[src/rtl/servo_pkg.sv]
// Shared types and default constants for the servo frame scheduler.
// Holds the link state encoding, parameter defaults, datapath widths and the position clamp.
package servo_pkg;

  typedef enum logic {
    LINK_DOWN = 1'b0,
    LINK_UP   = 1'b1
  } link_state_t;

  localparam int CLK_DIV_DEF        = 100;
  localparam int FRAME_TICKS_DEF    = 3000;
  localparam int OFFSET_DEF         = 1000;
  localparam int POS_MAX_DEF        = 1000;
  localparam int CENTER_DEF         = 500;
  localparam int TIMEOUT_FRAMES_DEF = 16;

  localparam int CNT_W = 12;
  localparam int POS_W = 10;
  localparam int THR_W = 11;

  function automatic logic [POS_W-1:0] clamp_pos(input logic [POS_W-1:0] v,
                                                 input logic [POS_W-1:0] max_v);
    return (v > max_v) ? max_v : v;
  endfunction

endpackage

[src/rtl/servo_tick_gen.sv]
// Prescaler producing the shared tick: high for one clk out of every CLK_DIV.
module servo_tick_gen
  import servo_pkg::*;
#(
  parameter int CLK_DIV = CLK_DIV_DEF
) (
  input  logic clk,
  input  logic rst,
  output logic tick
);

  localparam int PRE_W = (CLK_DIV > 1) ? $clog2(CLK_DIV) : 1;
  localparam logic [PRE_W-1:0] PRE_LAST = PRE_W'(CLK_DIV - 1);

  logic [PRE_W-1:0] pre_cnt_q, pre_cnt_d;

  assign tick = (pre_cnt_q == PRE_LAST);

  always_comb begin
    pre_cnt_d = pre_cnt_q + 1'b1;
    if (tick) pre_cnt_d = '0;
  end

  always_ff @(posedge clk) begin
    if (rst) pre_cnt_q <= '0;
    else     pre_cnt_q <= pre_cnt_d;
  end

endmodule

[src/rtl/servo_frame_ctrl.sv]
// Frame counter, SPI position staging and frame-aligned threshold commit for two servo axes.
// A link FSM returns both thresholds to centre when commits stop arriving.
module servo_frame_ctrl
  import servo_pkg::*;
#(
  parameter int CLK_DIV        = CLK_DIV_DEF,
  parameter int FRAME_TICKS    = FRAME_TICKS_DEF,
  parameter int OFFSET         = OFFSET_DEF,
  parameter int POS_MAX        = POS_MAX_DEF,
  parameter int CENTER         = CENTER_DEF,
  parameter int TIMEOUT_FRAMES = TIMEOUT_FRAMES_DEF
) (
  input  logic             clk,
  input  logic             rst,
  input  logic             spi_valid,
  input  logic [POS_W-1:0] spi_x,
  input  logic [POS_W-1:0] spi_y,
  output logic             spi_ready,
  output logic [CNT_W-1:0] cntr_val,
  output logic [THR_W-1:0] x_val,
  output logic [THR_W-1:0] y_val,
  output logic             frame_start,
  output logic             link_ok
);

  // state     | meaning
  // LINK_DOWN | no recent commits; thresholds parked at centre
  // LINK_UP   | commits arriving; thresholds follow SPI positions

  localparam int MISS_W = $clog2(TIMEOUT_FRAMES + 1);
  localparam logic [CNT_W-1:0] FRAME_LAST = CNT_W'(FRAME_TICKS - 1);
  localparam logic [THR_W-1:0] CENTER_THR = THR_W'(CENTER + OFFSET);
  localparam logic [THR_W-1:0] OFFSET_THR = THR_W'(OFFSET);
  localparam logic [POS_W-1:0] POS_LIMIT  = POS_W'(POS_MAX);

  logic tick, wrap, accept, commit;

  link_state_t      state_q, state_d;
  logic [CNT_W-1:0] cntr_q, cntr_d;
  logic [THR_W-1:0] x_q, x_d, y_q, y_d;
  logic [POS_W-1:0] stage_x_q, stage_x_d, stage_y_q, stage_y_d;
  logic             pending_q, pending_d;
  logic [MISS_W-1:0] miss_q, miss_d;
  logic             frame_start_q;

  servo_tick_gen #(.CLK_DIV(CLK_DIV)) u_tick (
    .clk  (clk),
    .rst  (rst),
    .tick (tick)
  );

  assign wrap      = tick && (cntr_q == FRAME_LAST);
  // The stage frees up on the wrap cycle itself, so a stalled sender lands in the next frame.
  assign spi_ready = !pending_q || wrap;
  assign accept    = spi_valid && spi_ready;
  assign commit    = wrap && pending_q;

  assign cntr_val    = cntr_q;
  assign x_val       = x_q;
  assign y_val       = y_q;
  assign frame_start = frame_start_q;
  assign link_ok     = (state_q == LINK_UP);

  always_comb begin
    cntr_d = cntr_q;
    if (tick) cntr_d = wrap ? '0 : cntr_q + 1'b1;
  end

  always_comb begin
    state_d   = state_q;
    x_d       = x_q;
    y_d       = y_q;
    stage_x_d = stage_x_q;
    stage_y_d = stage_y_q;
    pending_d = pending_q;
    miss_d    = miss_q;

    if (commit) begin
      x_d       = {1'b0, stage_x_q} + OFFSET_THR;
      y_d       = {1'b0, stage_y_q} + OFFSET_THR;
      miss_d    = '0;
      pending_d = 1'b0;
      state_d   = LINK_UP;
    end else if (wrap) begin
      if (int'(miss_q) < TIMEOUT_FRAMES) miss_d = miss_q + 1'b1;
      case (state_q)
        LINK_UP: begin
          if (int'(miss_q) + 1 == TIMEOUT_FRAMES) begin
            state_d = LINK_DOWN;
            x_d     = CENTER_THR;
            y_d     = CENTER_THR;
          end
        end
        default: begin
          x_d = CENTER_THR;
          y_d = CENTER_THR;
        end
      endcase
    end

    // Written after the commit branch so a same-cycle accept keeps pending set.
    if (accept) begin
      stage_x_d = clamp_pos(spi_x, POS_LIMIT);
      stage_y_d = clamp_pos(spi_y, POS_LIMIT);
      pending_d = 1'b1;
    end
  end

  always_ff @(posedge clk) begin
    if (rst) begin
      state_q       <= LINK_DOWN;
      cntr_q        <= '0;
      x_q           <= CENTER_THR;
      y_q           <= CENTER_THR;
      stage_x_q     <= '0;
      stage_y_q     <= '0;
      pending_q     <= 1'b0;
      miss_q        <= '0;
      frame_start_q <= 1'b0;
    end else begin
      state_q       <= state_d;
      cntr_q        <= cntr_d;
      x_q           <= x_d;
      y_q           <= y_d;
      stage_x_q     <= stage_x_d;
      stage_y_q     <= stage_y_d;
      pending_q     <= pending_d;
      miss_q        <= miss_d;
      frame_start_q <= wrap;
    end
  end

endmodule
[config.mk]
export PLATFORM = asap7
export DESIGN_NAME = servo_frame_ctrl
export DESIGN_NICKNAME = d
export VERILOG_FILES = /design/src/rtl/servo_pkg.sv /design/src/rtl/servo_tick_gen.sv /design/src/rtl/servo_frame_ctrl.sv
export SDC_FILE = /design/constraint.sdc
export NUM_CORES = 1
export LEC_CHECK = 0
export ABC_AREA = 1
export BUFFER_PORTS_ARGS = -buffer_cell BUFx2_ASAP7_75t_R
export CAP_MARGIN = 5
export CORE_ASPECT_RATIO = 0.6
export CORE_MARGIN = 2.5
export CORE_UTILIZATION = 65
export CORNER = TC
export CTS_BUF_LIST = BUFx8_ASAP7_75t_R
export DETAILED_ROUTE_END_ITERATION = 8
export PLACE_DENSITY = 0.92
export SKIP_LAST_GASP = 1
export SYNTH_ARGS = -nofsm -noshare
export SYNTH_HDL_FRONTEND = slang
export SYNTH_SLANG_ARGS = --single-unit
[constraint.sdc]
# times in ps, capacitances in fF
create_clock -name clk -period 760 [get_ports clk]
set_clock_uncertainty 5 [all_clocks]
set_input_delay 38 -clock clk [delete_from_list [all_inputs] [get_ports clk]]
set_output_delay 38 -clock clk [all_outputs]
set_load 1 [all_outputs]
# --- Word-level counts from Yosys, hierarchy flattened ---
# Index checks and enable logic that the tools add are counted.
word_totals:
  inputBits: 23
  out_inout_bits: 37
  wordCells: 48
  reg_bits: 69
classes:
  n_eq_ne: 4
  muxes: 14
  n_addsub: 6
  n_lt_le_gt_ge: 3
  reduce_logical: 11
ops:
  columns: ["op", "count"]
  rows:
  - ["11-bit two-way mux", 5]
  - ["10-bit by 10-bit adder with 11-bit output, second input constant", 2]
  - ["10-bit greater-than comparator, second input constant", 2]
  - ["10-bit two-way mux", 2]
  - ["12-bit by 1-bit adder with 12-bit output, second input constant", 1]
  - ["12-bit == test, second input constant", 1]
  - ["12-bit two-way mux", 1]
  - ["7-bit by 1-bit adder with 7-bit output, second input constant", 1]
  - ["7-bit == test, second input constant", 1]
  - ["5-bit by 1-bit adder with 6-bit output, second input constant", 1]
  - ["6-bit by 5-bit == test with 1-bit output, second input constant", 1]
  - ["1-bit two-way mux", 6]
  - ["5-bit by 1-bit adder with 5-bit output, second input constant", 1]
  - ["5-bit < comparator, second input constant", 1]
  - ["2-bit AND reduction", 2]
  - ["2-bit nonzero test", 2]
  - ["2-bit OR reduction", 2]
  - ["1-bit logical AND", 3]
  - ["3-bit by 2-bit inequality test with 1-bit output, second input constant", 1]
  - ["1-bit zero test", 1]
  - ["1-bit logical OR", 1]

# --- Depth between registers and ports, before layout ---
logic_depth:
  word_depth: 6
  mapped_depth: 10
  ltp_nobuf: 8

# --- Modules after synthesis ---
# From an unflattened synthesis, not the netlist that was laid out.
unflattened:
  cells_unflattened: 459
  area_unflattened_um2: 58.087
modules_own_cells:
  columns: ["module", "cells_each", "instances", "area_each_um2"]
  rows:
  - ["servo_frame_ctrl", 418, 1, 52.911]
  - ["servo_tick_gen", 41, 1, 5.176]

# --- Least setup slack after synthesis ---
# OpenSTA, ideal clock, no wires.
synth_path:
  path_type: "flip-flop to flip-flop"
  startpoint: "register cntr_q[4] (netlist: cntr_val[4])"
  endpoint: "register y_q[3] (netlist: y_val[3])"
  arrival_ps: 252.7
  stages_incl_launch_ff: 10
  setup_slack_ps: 481.3
  setup_ps: 21.0
  period_less_slack_ps: 278.7
  n_path_buf: 1
  t_required_ps: 734.0
  cell_sequence: "DFFHQNx1 NOR2x2 NAND2x1 NOR2x1 NAND2x2 NOR2x2 NAND2x2 BUFx12f NOR2x1 OAI21x1"
synth_between:
  elab_chain_cells: 5
synth_lines:
  columns: ["element", "line", "text"]
  rows:
  - ["from (decl)", "servo_frame_ctrl.sv:39", "logic [CNT_W-1:0] cntr_q, cntr_d;"]
  - ["from (signal assigned)", "servo_frame_ctrl.sv:122", "cntr_q <= cntr_d;"]
  - ["12-bit == test (*)", "servo_frame_ctrl.sv:52", "assign wrap = tick && (cntr_q == FRAME_LAST);"]
  - ["1-bit logical AND (*)", "servo_frame_ctrl.sv:52", null]
  - ["1-bit logical AND", "servo_frame_ctrl.sv:56", "assign commit = wrap && pending_q;"]
  - ["3-bit by 2-bit inequality test with 1-bit output (no source line) or 2-bit nonzero test (tied branches)", null, null]
  - ["2-bit AND reduction (no source line)", null, null]
  - ["to (signal assigned)", "servo_frame_ctrl.sv:124", "y_q <= y_d;"]
  - ["to (decl)", "servo_frame_ctrl.sv:40", "logic [THR_W-1:0] x_q, x_d, y_q, y_d;"]
# Mark *: on every way between the ends. The rest lies on a longest branch, timed or not.
# A chain may end at the register's enable or synchronous reset.

# --- Final worst setup path ---
layout_path:
  startpoint: "register cntr_q[8] (netlist: cntr_val[8])"
  endpoint: "output port spi_ready"
layout_between:
  elab_chain_cells: 3
layout_lines:
  columns: ["element", "line", "text"]
  rows:
  - ["12-bit == test", "servo_frame_ctrl.sv:52", null]
  - ["1-bit logical AND", "servo_frame_ctrl.sv:52", null]
  - ["1-bit logical OR", "servo_frame_ctrl.sv:54", "assign spi_ready = !pending_q || wrap;"]
  - ["to (decl)", "servo_frame_ctrl.sv:18", "output logic spi_ready,"]
# No other way between the ends.

==> flow_metrics.py <==
metrics = {
    "critical_path": {
        "r2r_setup_slack_ps": 416,
        "critical_path_arrival_ps": 323,
        "start_kind": "flip-flop",
        "reg2regPathDepth": 7,
        "endpoint": "spi_ready",
        "rr_startpoint": "u_tick.pre_cnt_q[0]",
        "required_ps": 717,
        "cp-end-kind": "primary output",
        "crit_path_max_fanout": 21,
        "crit_type": "flip-flop to primary output",
        "r2r-end": "stage_y_q[2]",
        "worstSetupStartpoint": "cntr_val[8]",
    },
    "placement": {
        "io_buffers": 59,
        "dpl.hpwl_um": 915,
        "routabilityCongestion": 0.555,
        "placed_cell_area_sq_um": 64.5,
    },
    "status": {
        "status": "completed",
    },
    "pwr": {
        "leakage_nw": 57.3,
        "p_comb_share_pct": 12.3,
        "p_per_area_mw_per_mm2": 3370,
        "internal-power_mw": 0.166,
        "p_clk_share_pct": 37.5,
        "p_sw_mw": 0.0577,
        "p_seq_share_pct": 50.3,
        "ir_drop_uv": 1260,
        "switching_share_pct": 25.8,
    },
    "die": {
        "coreArea_sq_um": 86.8,
        "start_util_pct": 69.4,
        "die_area_sq_um": 217,
        "io_pins": 60,
        "die_h_um": 12.5,
        "die_x_um": 17.4,
        "placementRows": 26,
    },
    "layout": {
        "diodes": 0,
        "layout_common_cells": "94 x INVx1, 69 x DFFHQNx1, 59 x BUFx2",
        "area_growth_pct": 10.4,
        "drive_gt1_share_pct": 22.0,
        "area.sequential_sq_um": 20.1,
        "multi_input_area_sq_um": 34.1,
        "final_area_sq_um": 66.6,
        "nets": 560,
        "fill_cells": 433,
        "layout_commonest_cell": "INVx1",
    },
    "synthesis": {
        "postSynthAreaPerCell_sq_um": 0.125,
        "syn_area_sq_um": 60.3,
        "synth_cell_type_count": 25,
        "netlist_instances": 484,
        "synthSimpleGateAreaFrac_pct": 32.8,
        "synth_comb_area_leader": "simple AND/OR/NAND/NOR gates",
        "seq_area_frac_synth_pct": 33.4,
        "yosysWarnings": 1,
        "synthXorXnorAreaFrac_pct": 3.19,
        "yosys.area_share.adder_pct": 0,
        "synth_compound_area_share_pct": 20.5,
        "synth_nets": 507,
        "ys_ff_latch": 69,
    },
    "min_path": {
        "hp-class": "input port to flip-flop",
    },
    "timing": {
        "max_freq_mhz": 2730,
        "slew_viol_final": 0,
        "worstMarginPinSlew_ps": 255,
        "fin_crit_sh_pct": 48.2,
        "rsz0062_at_grt": "false",
        "tns_ps": 0,
        "maxSlewHeadroom_pct": 20.4,
        "period_minus_slack_ps": 366,
        "finalSetupViolations": 0,
        "finalHoldViolCount": 0,
    },
    "grt": {
        "grt_use_total_pct": 6.67,
        "grt_pass1_wl_mm": 1.85,
        "grt-ovfl-total": 0,
        "grt_pass1_vias": 3775,
        "grt_max_degree": 40,
    },
    "route": {
        "antenna_left": 0,
        "wl_per_cell_um": 1.92,
        "firstDrtPassIters": 2,
        "drtIter0Drc": 44,
        "drc_errors": 0,
        "vias_per_cell": 6.70,
        "routed_wl_mm": 1.14,
        "num_vias": 3981,
    },
    "clock_tree": {
        "clk_pin_slew_ps": 15,
        "post_cts_resized": 0,
        "clock_sinks": 69,
        "cts_hold_buffers": 0,
        "cts-root-buf": "BUFx8",
        "clk_path_buf_depth": 2,
        "clk_latency_ps": 53,
        "htree_levels": 3,
        "numCtsBuffers": 9,
        "cts_tree": "done",
        "cts_setup_buffers": 0,
    },
    "flow_run": {
        "cap_violations": 0,
    },
}
-- worst max-delay path, cell delays in order (launching register included) --
cell	delay, ps
DFFHQNx1	67
NOR2x2	25
NAND2x1	23
NOR2x1	25
NAND2x2	22
OAI21x1	12
BUFx3	49
BUFx2	39
-- layer usage --
| layer | wire length (um) | share of wire, % | global-route usage [%] |
|---|---|---|---|
| M2 | 440 | 39 | 14.9 |
| M4 | 167 | 15 | 3.98 |
| M3 | 493 | 43 | 12.0 |
| M7 | 0 | 0 | 0 |
| M6 | 0 | 0 | 0 |
| M5 | 39 | 3.4 | 1.72 |
-- power groups by stage --
stage          registers [mW]  clock network (mW)  logic [mW]
2_1_floorplan           0.116                   0      0.0230
3_3_place_gp            0.116                   0      0.0266
3_5_place_dp            0.116                   0      0.0274
4_1_cts                 0.113              0.0842      0.0275
5_1_grt                 0.113              0.0880      0.0287
6_report                0.113              0.0840      0.0275
-- flip-flops by register name, indices dropped and copies added (netlist names) --
register / cells
x_val: 11
y_val: 11
link_ok: 1
cntr_val: 12
pending_q: 1
frame_start: 1
u_tick.pre_cnt_q: 7
stage_x_q: 10
stage_y_q: 10
miss_q: 5
-- synthesized netlist by cell type, drive strengths merged --
cell type | count | area (sq um)
AOI211 | 1 | 0.175
NAND2 | 62 | 5.83
NAND3 | 30 | 4.81
DFFHQN | 69 | 20.1
NOR2 | 54 | 5.25
BUF | 19 | 1.82
INV | 94 | 4.27
AOI21 | 50 | 5.83
OR3 | 2 | 0.175
AND3 | 15 | 1.31
NOR3 | 8 | 1.28
OA21 | 1 | 0.102
AO21 | 2 | 0.175
OAI21 | 52 | 6.07
XOR2 | 12 | 1.92
AND2 | 13 | 1.14
-- cell type report --
type	instances	area share [%]
flip-flops and latches	69	30.2
well taps	52	2.28
repair buffers	61	6.81
inverters	94	6.42
clock inverters	6	0.438
clock buffers	10	2.63
multi-input cells	302	51.2
-- worst min path at each step --
stage	start	endpoint	slack [ps]	cells after the start
6_report	spi_x[5]	stage_x_q[5]	10	3
5_1_grt	spi_y[9]	stage_y_q[9]	8	3
4_1_cts	spi_x[5]	stage_x_q[5]	8	3
3_5_place_dp	stage_x_q[0]	stage_x_q[0]	60	3
3_3_place_gp	stage_y_q[0]	stage_y_q[0]	60	3
2_1_floorplan	spi_x[5]	stage_x_q[5]	45	2
-- cells by family after synthesis --
logic type	after synthesis
buffers and inverters	113
DFF	69
AOI/OAI and AO/OA	106
and+or+nand+nor	184
xor gates and xnor gates	12
-- through the flow --
step / util (%) / setup WS [ps] / hold slack [ps] / instances / total power [mW]
after detailed placement: 74.3 / 362 / 60.3 / 578 / 0.143
after global placement: 74.2 / 368 / 59.7 / 577 / 0.142
final: 76.7 / 394 / 9.60 / 594 / 0.224
after global routing: 76.7 / 384 / 7.83 / 594 / 0.229
after floorplan: - / 481 / 44.8 / 484 / 0.139
after CTS: 76.7 / 396 / 8.41 / 594 / 0.224
Note: power is estimated with default switching activity, not from simulation.
